**config.mk**
```make
export PLATFORM = asap7
export DESIGN_NAME = spi_master_arbiter_flat
export DESIGN_NICKNAME = d
export VERILOG_FILES = /design/src/rtl/spi_master_arbiter_if.sv /design/src/rtl/spi_master_arbiter.sv /design/src/flat_wrapper.sv
export SDC_FILE = /design/constraint.sdc
export NUM_CORES = 1
export LEC_CHECK = 0
export BUFFER_PORTS_ARGS = -buffer_cell BUFx3_ASAP7_75t_R
export CORE_UTILIZATION = 45
export CORNER = TC
export CTS_BUF_LIST = BUFx2_ASAP7_75t_R
export DETAILED_ROUTE_END_ITERATION = 10
export GPL_TIMING_DRIVEN = 0
export MAX_ROUTING_LAYER = M5
export PLACE_DENSITY = 0.7
export REMOVE_ABC_BUFFERS = 1
export SETUP_SLACK_MARGIN = 50.0
export SYNTH_ARGS = -nofsm -noshare
export SYNTH_HDL_FRONTEND = slang
export SYNTH_SLANG_ARGS = --single-unit
```
**constraint.sdc**
```tcl
# times in ps, capacitances in fF
create_clock -name clk -period 651 [get_ports clk]
set_clock_uncertainty 10 [all_clocks]
set_input_delay 0 -clock clk [delete_from_list [all_inputs] [get_ports clk]]
set_output_delay 0 -clock clk [all_outputs]
set_load 0.5 [all_outputs]
```
**src/rtl/spi_master_arbiter_if.sv**
```systemverilog
// spi_master_arbiter_if
//   Bundles the requester-side and SPI-master-side signals of spi_master_arbiter.
//   Per-requester fields are packed [1:0][...] arrays; index 0 is requester 0.
//   modport slave  : the arbiter itself
//   modport master : the environment (requesters + SPI byte-master)
// Signals
//   req/req_len/req_div/wdata      requester -> arbiter
//   wdata_ack/rdata/rvalid/gnt/done/err  arbiter -> requester
//   m_rd_en/m_sclk_div/m_tx_data   arbiter -> SPI master
//   m_rd_done/m_rd_data            SPI master -> arbiter
interface spi_master_arbiter_if #(
  parameter int LEN_W = 4
);
  logic [1:0]            req;
  logic [1:0][LEN_W-1:0] req_len;
  logic [1:0][7:0]       req_div;
  logic [1:0][7:0]       wdata;
  logic [1:0]            wdata_ack;
  logic [7:0]            rdata;
  logic [1:0]            rvalid;
  logic [1:0]            gnt;
  logic [1:0]            done;
  logic                  err;
  logic                  m_rd_en;
  logic [7:0]            m_sclk_div;
  logic [7:0]            m_tx_data;
  logic                  m_rd_done;
  logic [7:0]            m_rd_data;

  modport slave (
    input  req, req_len, req_div, wdata, m_rd_done, m_rd_data,
    output wdata_ack, rdata, rvalid, gnt, done, err, m_rd_en, m_sclk_div, m_tx_data
  );

  modport master (
    output req, req_len, req_div, wdata, m_rd_done, m_rd_data,
    input  wdata_ack, rdata, rvalid, gnt, done, err, m_rd_en, m_sclk_div, m_tx_data
  );
endinterface

```
**src/rtl/spi_master_arbiter.sv**
```systemverilog
// spi_master_arbiter
//   Shares one SPI byte-master between two requesters. Round-robin grants whole
//   bursts, sequences each byte (LOAD -> XFER -> GAP) and returns every received
//   byte to the grantee. The SPI master keeps ownership of the SPI pins.
// Optional feature: define SPI_ARB_TIMEOUT_EN to enable a per-byte watchdog
//   (TIMEOUT cycles in XFER without m_rd_done aborts the burst and pulses err).
// Ports
//   clk, rst_n : clock (posedge) and asynchronous active-low reset
//   bus        : spi_master_arbiter_if.slave (requester and SPI-master sides)
module spi_master_arbiter #(
  parameter int LEN_W   = 4,
  parameter int GAP_CYC = 2,
  parameter int TIMEOUT = 1023
) (
  input  logic                  clk,
  input  logic                  rst_n,
  spi_master_arbiter_if.slave   bus
);

  localparam int GW = (GAP_CYC > 1) ? $clog2(GAP_CYC) : 1;

  if (GAP_CYC < 1 || TIMEOUT < 1) begin : g_bad_param
    $error("spi_master_arbiter: GAP_CYC and TIMEOUT must be >= 1");
  end

  typedef enum logic [2:0] {IDLE, GRANT, LOAD, XFER, GAP, DONE} state_t;

  state_t           state;
  logic             win;      // current grantee
  logic             last;     // most recent grantee, loses a tie
  logic [LEN_W-1:0] cnt;
  logic [GW-1:0]    gap_cnt;
  logic             pick;

`ifdef SPI_ARB_TIMEOUT_EN
  localparam int TW = $clog2(TIMEOUT + 1);
  logic [TW-1:0] tmo;
`else
  assign bus.err = 1'b0;
`endif

  // Single requester wins outright; on a tie the one not served last wins.
  assign pick = (&bus.req) ? ~last : bus.req[1];

  always_ff @(posedge clk or negedge rst_n) begin
    if (!rst_n) begin
      state          <= IDLE;
      win            <= 1'b0;
      last           <= 1'b1;
      cnt            <= '0;
      gap_cnt        <= '0;
      bus.gnt        <= '0;
      bus.done       <= '0;
      bus.rvalid     <= '0;
      bus.wdata_ack  <= '0;
      bus.m_rd_en    <= 1'b0;
      bus.rdata      <= '0;
      bus.m_tx_data  <= '0;
      bus.m_sclk_div <= '0;
`ifdef SPI_ARB_TIMEOUT_EN
      bus.err        <= 1'b0;
      tmo            <= '0;
`endif
    end else begin
      // Pulse outputs default low every cycle.
      bus.done      <= '0;
      bus.rvalid    <= '0;
      bus.wdata_ack <= '0;
`ifdef SPI_ARB_TIMEOUT_EN
      bus.err       <= 1'b0;
`endif
      case (state)
        IDLE: begin
          if (|bus.req) begin
            win     <= pick;
            bus.gnt <= {pick, ~pick};
            state   <= GRANT;
          end
        end
        GRANT: begin
          // Length and divider are frozen here for the whole burst.
          cnt            <= bus.req_len[win];
          bus.m_sclk_div <= bus.req_div[win];
          state          <= (bus.req_len[win] == '0) ? DONE : LOAD;
        end
        LOAD: begin
          bus.m_tx_data <= bus.wdata[win];
          bus.wdata_ack <= {win, ~win};
          bus.m_rd_en   <= 1'b1;
          gap_cnt       <= '0;
`ifdef SPI_ARB_TIMEOUT_EN
          tmo           <= '0;
`endif
          state         <= XFER;
        end
        XFER: begin
          if (bus.m_rd_done) begin
            bus.rdata   <= bus.m_rd_data;
            bus.rvalid  <= {win, ~win};
            bus.m_rd_en <= 1'b0;
            if (cnt != '0) cnt <= cnt - 1'b1;
            state       <= GAP;
          end
`ifdef SPI_ARB_TIMEOUT_EN
          else if (tmo == TW'(TIMEOUT - 1)) begin
            // Stuck master: abandon the rest of the burst but still close it.
            bus.m_rd_en <= 1'b0;
            bus.err     <= 1'b1;
            cnt         <= '0;
            state       <= DONE;
          end else begin
            tmo <= tmo + 1'b1;
          end
`endif
        end
        GAP: begin
          // Keeps m_rd_en low long enough for the master to re-arm.
          if (gap_cnt == GW'(GAP_CYC - 1)) begin
            state <= (cnt != '0) ? LOAD : DONE;
          end else begin
            gap_cnt <= gap_cnt + 1'b1;
          end
        end
        DONE: begin
          bus.done <= {win, ~win};
          bus.gnt  <= '0;
          last     <= win;
          state    <= IDLE;
        end
        default: state <= IDLE;
      endcase
    end
  end

endmodule
```
**src/flat_wrapper.sv**
```systemverilog
// flat-port wrapper written by rule: the top's interface ports become plain ports
module spi_master_arbiter_flat 
#(
  parameter int LEN_W   = 4,
  parameter int GAP_CYC = 2,
  parameter int TIMEOUT = 1023
)
  (clk, rst_n, bus_req, bus_req_len, bus_req_div, bus_wdata, bus_m_rd_done, bus_m_rd_data, bus_wdata_ack, bus_rdata, bus_rvalid, bus_gnt, bus_done, bus_err, bus_m_rd_en, bus_m_sclk_div, bus_m_tx_data);
  spi_master_arbiter_if #(.LEN_W(LEN_W)) bus_i ();
  input  logic clk;
  input  logic rst_n;
  input wire logic [$bits(bus_i.req)-1:0] bus_req;
  input wire logic [$bits(bus_i.req_len)-1:0] bus_req_len;
  input wire logic [$bits(bus_i.req_div)-1:0] bus_req_div;
  input wire logic [$bits(bus_i.wdata)-1:0] bus_wdata;
  input wire logic [$bits(bus_i.m_rd_done)-1:0] bus_m_rd_done;
  input wire logic [$bits(bus_i.m_rd_data)-1:0] bus_m_rd_data;
  output wire logic [$bits(bus_i.wdata_ack)-1:0] bus_wdata_ack;
  output wire logic [$bits(bus_i.rdata)-1:0] bus_rdata;
  output wire logic [$bits(bus_i.rvalid)-1:0] bus_rvalid;
  output wire logic [$bits(bus_i.gnt)-1:0] bus_gnt;
  output wire logic [$bits(bus_i.done)-1:0] bus_done;
  output wire logic [$bits(bus_i.err)-1:0] bus_err;
  output wire logic [$bits(bus_i.m_rd_en)-1:0] bus_m_rd_en;
  output wire logic [$bits(bus_i.m_sclk_div)-1:0] bus_m_sclk_div;
  output wire logic [$bits(bus_i.m_tx_data)-1:0] bus_m_tx_data;
  assign bus_i.req = bus_req;
  assign bus_i.req_len = bus_req_len;
  assign bus_i.req_div = bus_req_div;
  assign bus_i.wdata = bus_wdata;
  assign bus_i.m_rd_done = bus_m_rd_done;
  assign bus_i.m_rd_data = bus_m_rd_data;
  assign bus_wdata_ack = bus_i.wdata_ack;
  assign bus_rdata = bus_i.rdata;
  assign bus_rvalid = bus_i.rvalid;
  assign bus_gnt = bus_i.gnt;
  assign bus_done = bus_i.done;
  assign bus_err = bus_i.err;
  assign bus_m_rd_en = bus_i.m_rd_en;
  assign bus_m_sclk_div = bus_i.m_sclk_div;
  assign bus_m_tx_data = bus_i.m_tx_data;
  spi_master_arbiter #(.LEN_W(LEN_W), .GAP_CYC(GAP_CYC), .TIMEOUT(TIMEOUT)) u_core (.clk(clk), .rst_n(rst_n), .bus(bus_i));
endmodule
```
==> results.yml, run 1 <==
run_status:
  outcome: "completed"
synth:
  synth_area_leaders: "DFFASRHQNx1 (46%), INVx1 (6.9%), AOI21x1 (5.9%), OA211x2 (5.6%), NAND2x1 (5.4%)"
  synth_top_area_share: 0.4597
  syn_inst: 266
  async_reset_ff_frac: 1.000
  netlist_area_um2: 35.46
  synthFlopType: "DFFASRHQNx1"
  synth.largest_area_cell: "DFFASRHQNx1"
  syn_area_per_cell_um2: 0.1333
  synth_seq_cells: 43
  ys_types: 33
  synth_warnings: 1
  yosysSeqAreaShare: 0.4597
die:
  core-area_um2: 76.05
  placementRows: 32
  start_util: 0.4663
  dieHeight_um: 10.88
  num_io_pins: 87
  die_area_um2: 118.3
  die_x_um: 10.88
setup_path:
  end_kind: "register"
  cp.arrival_ps: 408
  path_cells: "INVx1, OR3x1, NAND2x1, AO32x1"
  cp.required_ps: 679
  start_kind: "register"
  slowest_stage: "DFFASRHQNx1"
  critPathKind: "register to register"
  critPathMaxFanout: 14
  critical_path.max_stage_delay_ps: 110
layout:
  seq_area_um2: 16.30
  fillers: 372
  fin_util: 0.7383
  final_cell_mix: "BUFx2 (153), BUFx3 (85), INVx1 (56), DFFASRHQNx1 (43), TIEHIx1 (43)"
  drive_gt1_frac: 0.5312
  nets: 581
  n_antenna_cell: 0
  multi_input_area_um2: 14.78
  syn_to_final_growth_pct: 58.35
  final_common_cell: "BUFx2"
timing:
  post-route-period-util: 0.5830
  final_hold_viol_count: 0
  slew_headroom: 0.3311
  finalSetupViolCount: 0
  finalCriticalPeriod_ps: 379.6
  slew_viol_final: 0
  rsz0062_at_grt: "false"
  tightest_slew_ps: 214.0
  max_freq_ghz: 2.635
  fin_tns_setup_ps: 0
global_routing:
  grt.overflow.total: 0
  track_usage: 0.1120
  grt_pass1_vias: 3113
  grt_pass1_wl_mm: 1.370
  grt_start_max_net_pins: 44
clock_tree:
  cts_buffer_depth: 2
  cts_max_level: 2
  cts_resized: 0
  clk_pin_slew_ps: 38
  cts_tree: "done"
  insertion_delay_ps: 54
  cts_sinks: 43
  cts-buffers-inserted: 5
  cts_root_buf: "BUFx2"
pwr:
  combinationalPowerShare: 0.580
  irDropWorstVdd_mv: 2.957
  pwr-share-seq: 0.344
  leakage_nw: 42.94
  p_per_area_nw_per_um2: 8421
  p_sw_frac: 0.3749
  internal-power_mw: 0.2955
  clkPwrFrac: 0.075
  p_sw_mw: 0.1773
drt:
  routedWlPerCell_um: 1.472
  vias: 3380
  ant_nets: 0
  via_per_inst: 5.700
  drt_first_pass_iters: 3
  route.detailed.drc: 0
  drtIter0Drc: 76
  drt-total-wl_um: 873
hold_path:
  hp-class: "input pin to register"
placement:
  gp_congestion: 0.5627
  port_buffers: 85
  dp_hpwl_um: 521.8
job:
  cap_violations: 0
## path summary, 6_finish.rpt
check	start	end	slack, ps	cells past startpoint
setup / recovery	u_core.state[2]$_DFFE_PN0P_	u_core.cnt[1]$_DFFE_PN0P_	271	4
hold / removal	bus_m_rd_data[4]	u_core.bus.rdata[4]$_DFFE_PN0P_	0.1	5
setup reg to reg	u_core.state[2]$_DFFE_PN0P_	u_core.cnt[1]$_DFFE_PN0P_	271	4
hold reg to reg	u_core.last$_DFFE_PN1P_	u_core.last$_DFFE_PN1P_	50	1
max in group asynchronous	rst_n	u_core.last$_DFFE_PN1P_	534	4
min in group asynchronous	rst_n	u_core.bus.m_tx_data[5]$_DFFE_PN0P_	4	4
## layout make-up
cell class,instances,share of cell area
tap,64,0.03324
clock buffer,7,0.009089
inverter,59,0.04674
sequential,43,0.2903
timing repair buffer,231,0.3220
tie,44,0.03428
clock inverter,1,0.001039
multi-input combinational,144,0.2633
## routing by layer
metal | GRT usage | wire (um) | part of all wire
M2 | 0.1858 | 311 | 0.36
M3 | 0.1752 | 443 | 0.51
M4 | 0.02407 | 68 | 0.078
M5 | 0.03542 | 49 | 0.056
M6 | - | 0 | 0
M7 | - | 0 | 0
## per-stage QoR
stage               worst slack (ps)  total power, mW  cells  cell area, um2  hold WS, ps
floorplan                      319.4           0.3117    290           35.63       -36.67
global placement               280.1           0.3784    439           44.94        13.90
detailed placement             281.5           0.3811    439           44.94        14.89
CTS                            274.2           0.4592    550           53.01       -35.09
global route                   261.7           0.4922    593           56.15       0.1846
finish                         271.5           0.4728    593           56.15       0.1261
## cell families (layout without fill, tap and decap cells)
group,count (synthesis),in the layout,synth area share
flip-flops,43,43,0.4597
AO/OA/AOI/OAI,75,75,0.2344
AND/OR/NAND/NOR,69,69,0.1826
other,2,44,0.002467
buffers and inverters,77,298,0.1209
## synth_stat cells, types with 2 or more instances
| cell type | n |
|---|---|
| BUFx3 | 4 |
| BUFx6f | 4 |
| OA211x2 | 17 |
| AOI21x1 | 18 |
| INVx1 | 56 |
| INVx2 | 3 |
| OA21x2 | 7 |
| NAND2x1 | 22 |
| OR3x1 | 6 |
| OR2x2 | 2 |
| AO21x1 | 18 |
| OAI21x1 | 3 |
| NOR2x1 | 4 |
| AO22x1 | 3 |
| AND3x1 | 13 |
| AO32x1 | 4 |
| DFFASRHQNx1 | 43 |
| OR4x1 | 5 |
| AND2x2 | 9 |
| BUFx2 | 10 |
| AND4x1 | 3 |
## sequential cells by signal (all words and copies together) (netlist names)
name	cells
u_core.bus.rvalid	2
u_core.win	1
u_core.bus.gnt	2
u_core.bus.wdata_ack	2
u_core.last	1
u_core.gap_cnt	1
u_core.bus.m_tx_data	8
u_core.cnt	4
u_core.bus.rdata	8
u_core.state	3
u_core.bus.m_sclk_div	8
u_core.bus.m_rd_en	1
u_core.bus.done	2
## repair_timing
| action | 4_1_cts | 5_1_grt |
|---|---|---|
| setup buffers | 0 | 0 |
| hold endpoints to repair | 77 | 23 |
| hold buffers | 103 | 43 |
## critical path, delay by kind of cell (launching register included)
| kind | cells | cell delay (ps) |
|---|---|---|
| AO/OA/AOI/OAI | 1 | 34 |
| buffers and inverters | 1 | 66 |
| flip-flops | 1 | 110 |
| AND/OR/NAND/NOR | 2 | 140 |
## power by group through the flow
| stage | combinational (mW) | clock [mW] | sequential, mW |
|---|---|---|---|
| finish | 0.274 | 0.0356 | 0.163 |
| global route | 0.289 | 0.0378 | 0.166 |
| CTS | 0.260 | 0.0366 | 0.162 |
| detailed placement | 0.216 | 0 | 0.165 |
| global placement | 0.214 | 0 | 0.165 |
| floorplan | 0.151 | 0 | 0.160 |
Note: power is estimated with default switching activity, not from simulation.
==> run 2, diff against run 1 <==
Clock period 651 ps to 390 ps, I/O delays scaled along.
==> run 2 against run 1 <==
Combinational power up 72%. Count of clock-buffer cells in the layout is the same. Sequential share of layout area decreased by 0.20 points. Wire length is 0.11% higher. Critical path depth up 2. Register-to-register slack got worse by 210 ps. Clock power grew 67%. Largest power group unchanged. Highest routed layer unchanged.
==> results.yml, run 2 (same netlist as run 1, synthesis figures left out) <==
run_status:
  outcome: "completed"
setup_path:
  start_kind: "register"
  r2r-start: "u_core.win$_DFFE_PN0P_"
  cp.required_ps: 419
  r2r_cells: 6
  cp.arrival_ps: 354
  critPathKind: "register to register"
  reg2reg_to: "u_core.bus.m_tx_data[0]$_DFFE_PN0P_"
  end_kind: "register"
  critPathMaxFanout: 41
  r2r_slack_ps: 65
timing:
  slew_headroom: 0.3451
  finalCriticalPeriod_ps: 325.5
  rsz0062_at_grt: "false"
  setup_ws_ps: 64.53
  fin_tns_setup_ps: 0
  finalSetupViolCount: 0
  post-route-period-util: 0.8345
  final_hold_viol_count: 0
  tightest_slew_ps: 209.6
  slew_viol_final: 0
  max_freq_ghz: 3.072
drt:
  drt-total-wl_um: 874
  via_per_inst: 5.712
  ant_nets: 0
  drtIter0Drc: 40
  vias: 3410
  routedWlPerCell_um: 1.464
  drt_first_pass_iters: 4
  route.detailed.drc: 0
placement:
  place_ws_ps: 20.45
  gp_congestion: 0.5627
  port_buffers: 85
  place_area_um2: 44.94
  dp_hpwl_um: 521.8
clock_tree:
  clk_pin_slew_ps: 39
  cts_sinks: 43
  cts_root_buf: "BUFx2"
  cts_max_level: 2
  cts_tree: "done"
  cts-buffers-inserted: 5
  cts_buffer_depth: 2
  insertion_delay_ps: 54
die:
  die_x_um: 10.88
  core-area_um2: 76.05
  die_area_um2: 118.3
  dieHeight_um: 10.88
  num_io_pins: 87
  placementRows: 32
  start_util: 0.4663
pwr:
  p_per_area_nw_per_um2: 13960
  irDropWorstVdd_mv: 4.936
  leakage_nw: 43.47
layout:
  reg_top3: "u_core.bus.m_sclk_div (8), u_core.bus.m_tx_data (8), u_core.bus.rdata (8)"
  syn_to_final_growth_pct: 59.46
  final_area_um2: 56.54
  seq_area_um2: 16.30
  multi_input_area_um2: 14.80
  n_antenna_cell: 0
  final_cell_mix: "BUFx2 (152), BUFx3 (90), INVx1 (56), DFFASRHQNx1 (43), TIEHIx1 (43)"
  fin_util: 0.7435
  drive_gt1_frac: 0.5366
  final_common_cell: "BUFx2"
  fillers: 369
  nets: 585
global_routing:
  grt_pass1_wl_mm: 1.378
  grt_pass1_vias: 3131
  grt_start_max_net_pins: 44
  grt.overflow.total: 0
  track_usage: 0.1125
hold_path:
  hold_start: "bus_wdata[12]"
  holdPathEnd: "u_core.bus.m_tx_data[4]$_DFFE_PN0P_"
  hp-class: "input pin to register"
  holdPathStages: 6
job:
  cap_violations: 0
run 2: how the worst max path moves through the flow:
stage          slack [ps]                         from                                  end
4_1_cts                56  u_core.state[1]$_DFFE_PN0P_  u_core.bus.m_tx_data[4]$_DFFE_PN0P_
3_3_place_gp           19  u_core.state[2]$_DFFE_PN0P_            u_core.cnt[2]$_DFFE_PN0P_
6_report               65       u_core.win$_DFFE_PN0P_  u_core.bus.m_tx_data[0]$_DFFE_PN0P_
2_1_floorplan          58  u_core.state[2]$_DFFE_PN0P_            u_core.cnt[1]$_DFFE_PN0P_
5_1_grt                60       u_core.win$_DFFE_PN0P_  u_core.bus.m_tx_data[0]$_DFFE_PN0P_
3_5_place_dp           20  u_core.state[2]$_DFFE_PN0P_            u_core.cnt[1]$_DFFE_PN0P_
run 2: routing by layer:
layer | track usage | wire length, um
M6 | - | 0
M4 | 0.02441 | 72
M2 | 0.1886 | 305
M3 | 0.1754 | 440
M7 | - | 0
M5 | 0.03368 | 55
run 2: worst max-delay path, cell delays in order, from the launching register on:
cell and delay, ps:
DFFASRHQNx1 98, INVx3 70, NAND2x1 18, OA211x2 41, BUFx2 21, AOI21x1 11, BUFx2 21
run 2: repair_timing:
action                                 CTS  global route
endpoints found under the hold margin   77            24
hold buffers                           103            42
setup buffers                            1             4
resized for setup                        1             1
setup endpoints to repair                5            11
run 2: power by group:
group          leakage, nW  internal (mW)  switching [mW]
Clock                0.529         0.0188          0.0407
Combinational         35.4          0.262           0.208
Sequential            7.50          0.212          0.0469
Total                 43.5          0.493           0.296
run 2: area by class of cell:
type	count	area share
Clock buffer	7	0.009025
Clock inverter	1	0.001031
Inverter	59	0.04667
Multi-Input combinational cell	144	0.2617
Sequential cell	43	0.2883
Tap cell	64	0.03301
Tie cell	44	0.03404
Timing Repair Buffer	235	0.3262
run 2: through the flow:
stage / cells / hold WS, ps / power (mW)
final: 597 / 0.3392 / 0.7891
after global routing: 597 / 0.1274 / 0.8206
after CTS: 551 / -35.02 / 0.7609
after detailed placement: 439 / 14.89 / 0.6361
after global placement: 439 / 13.90 / 0.6316
after floorplan: 290 / -36.67 / 0.5203
==> run 3, diff against run 2 <==
Settings changed: PLACE_DENSITY 0.7 to 0.73.
Clock period 390 ps to 280 ps, I/O delays scaled along.
==> run 3 against run 2 <==
Maximum frequency is 36% higher. Combinational power is 47% higher. Non-clock buffer count is 25 higher. Global-route usage is 0.77 points higher. Cell count is 4.2% higher. Hold slack better by 2.8 ps. Largest power group unchanged. Die area stayed put. Highest routed layer unchanged. Worst setup slack worse by 25 ps.
==> results.yml, run 3 (same netlist as run 1, synthesis figures left out) <==
run_status:
  outcome: "completed"
clock_tree:
  cts_buffer_depth: 2
  insertion_delay_ps: 55
  cts_root_buf: "BUFx2"
  cts_sinks: 43
  cts-buffers-inserted: 5
  cts_tree: "done"
  cts_max_level: 2
  clk_pin_slew_ps: 41
timing:
  max_freq_ghz: 4.164
  finalCriticalPeriod_ps: 240.1
  setup_ws_ps: 39.87
  fin_tns_setup_ps: 0
  finalSetupViolCount: 0
  slew_headroom: 0.3661
  slew_viol_final: 0
  post-route-period-util: 0.8576
  final_hold_viol_count: 0
  rsz0062_at_grt: "true"
  tightest_slew_ps: 202.8
pwr:
  power_mw: 1.122
  irDropWorstVdd_mv: 5.100
  p_per_area_nw_per_um2: 18870
  leakage_nw: 47.18
setup_path:
  cp.arrival_ps: 269
  r2r_cells: 5
  critPathMaxFanout: 41
  critPathKind: "register to register"
  reg2reg_to: "u_core.state[2]$_DFFE_PN0P_"
  end_kind: "register"
  start_kind: "register"
  r2r-start: "u_core.win$_DFFE_PN0P_"
  cp.required_ps: 309
  r2r_slack_ps: 40
layout:
  final_common_cell: "BUFx2"
  final_area_um2: 59.46
  drive_gt1_frac: 0.5681
  final_cell_mix: "BUFx2 (148), BUFx3 (108), INVx1 (54), DFFASRHQNx1 (43), TIEHIx1 (43)"
  fillers: 377
  nets: 610
  n_antenna_cell: 0
  fin_util: 0.7818
  reg_top3: "u_core.bus.m_sclk_div (8), u_core.bus.m_tx_data (8), u_core.bus.rdata (8)"
  syn_to_final_growth_pct: 67.68
drt:
  drtIter0Drc: 81
  drt_first_pass_iters: 4
  route.detailed.drc: 0
  routedWlPerCell_um: 1.563
  drt-total-wl_um: 972
  vias: 3613
  ant_nets: 0
  via_per_inst: 5.809
hold_path:
  holdPathStages: 6
  hold_start: "bus_req_len[6]"
  hp-class: "input pin to register"
  holdPathEnd: "u_core.cnt[2]$_DFFE_PN0P_"
die:
  core-area_um2: 76.05
  die_area_um2: 118.3
  die_x_um: 10.88
  num_io_pins: 87
  dieHeight_um: 10.88
  start_util: 0.4663
  placementRows: 32
placement:
  port_buffers: 85
  gp_congestion: 0.5644
  place_area_um2: 44.94
  place_ws_ps: -91.39
  dp_hpwl_um: 522.7
job:
  cap_violations: 0
global_routing:
  grt_start_max_net_pins: 44
  track_usage: 0.1202
  grt_pass1_vias: 3252
  grt.overflow.total: 0
  grt_pass1_wl_mm: 1.461
==> run 3: final cells by class <==
type | instances | area [um2] | area share
timing repair buffer | 260 | 21.18 | 0.3563
sequential | 43 | 16.30 | 0.2742
multi-input combinational | 144 | 14.86 | 0.2499
inverter | 59 | 2.770 | 0.04659
tie | 44 | 1.925 | 0.03237
tap | 64 | 1.866 | 0.03139
clock buffer | 5 | 0.3645 | 0.006130
clock inverter | 3 | 0.1895 | 0.003188
==> run 3: worst max path at each step <==
stage,start,to
5_1_grt,u_core.win$_DFFE_PN0P_,u_core.state[2]$_DFFE_PN0P_
4_1_cts,u_core.win$_DFFE_PN0P_,u_core.state[0]$_DFFE_PN0P_
6_report,u_core.win$_DFFE_PN0P_,u_core.state[2]$_DFFE_PN0P_
3_3_place_gp,u_core.state[2]$_DFFE_PN0P_,u_core.cnt[1]$_DFFE_PN0P_
2_1_floorplan,u_core.state[2]$_DFFE_PN0P_,u_core.cnt[1]$_DFFE_PN0P_
3_5_place_dp,u_core.state[2]$_DFFE_PN0P_,u_core.cnt[1]$_DFFE_PN0P_
==> run 3: worst max-delay path: stages (launching register included) <==
cell,delay [ps]
DFFASRHQNx1,67
BUFx3,27
INVx8,15
OAI21x1,33
AO21x1,28
OA21x2,22
==> run 3: metal layers <==
metal | GRT usage | up-vias | wire length, um
M1 | - | 1410 | -
M6 | - | 0 | 0
M4 | 0.02775 | 56 | 94
M2 | 0.2038 | 1905 | 330
M7 | - | - | 0
M3 | 0.1880 | 242 | 500
M5 | 0.03125 | 0 | 45
==> run 3: per-stage QoR <==
| step | hold WS (ps) | std cells |
|---|---|---|
| 6_report | 3.107 | 622 |
| 5_1_grt | 1.810 | 622 |
| 2_1_floorplan | -36.67 | 290 |
| 3_3_place_gp | 14.97 | 439 |
| 3_5_place_dp | 15.06 | 439 |
| 4_1_cts | -35.34 | 566 |
==> run 3: power breakdown <==
| part | leakage (nW) | switching [mW] | internal, mW |
|---|---|---|---|
| Combinational | 39.2 | 0.313 | 0.380 |
| Sequential | 7.50 | 0.0527 | 0.295 |
| Clock | 0.520 | 0.0600 | 0.0217 |
| Total | 47.2 | 0.425 | 0.697 |
==> run 3: timing repair <==
item	in CTS	in global routing
setup buffers	18	14
pin swaps	10	7
endpoints found under the hold margin	79	29
setup endpoints to repair	43	35
resized for setup	16	6
hold buffers	101	42
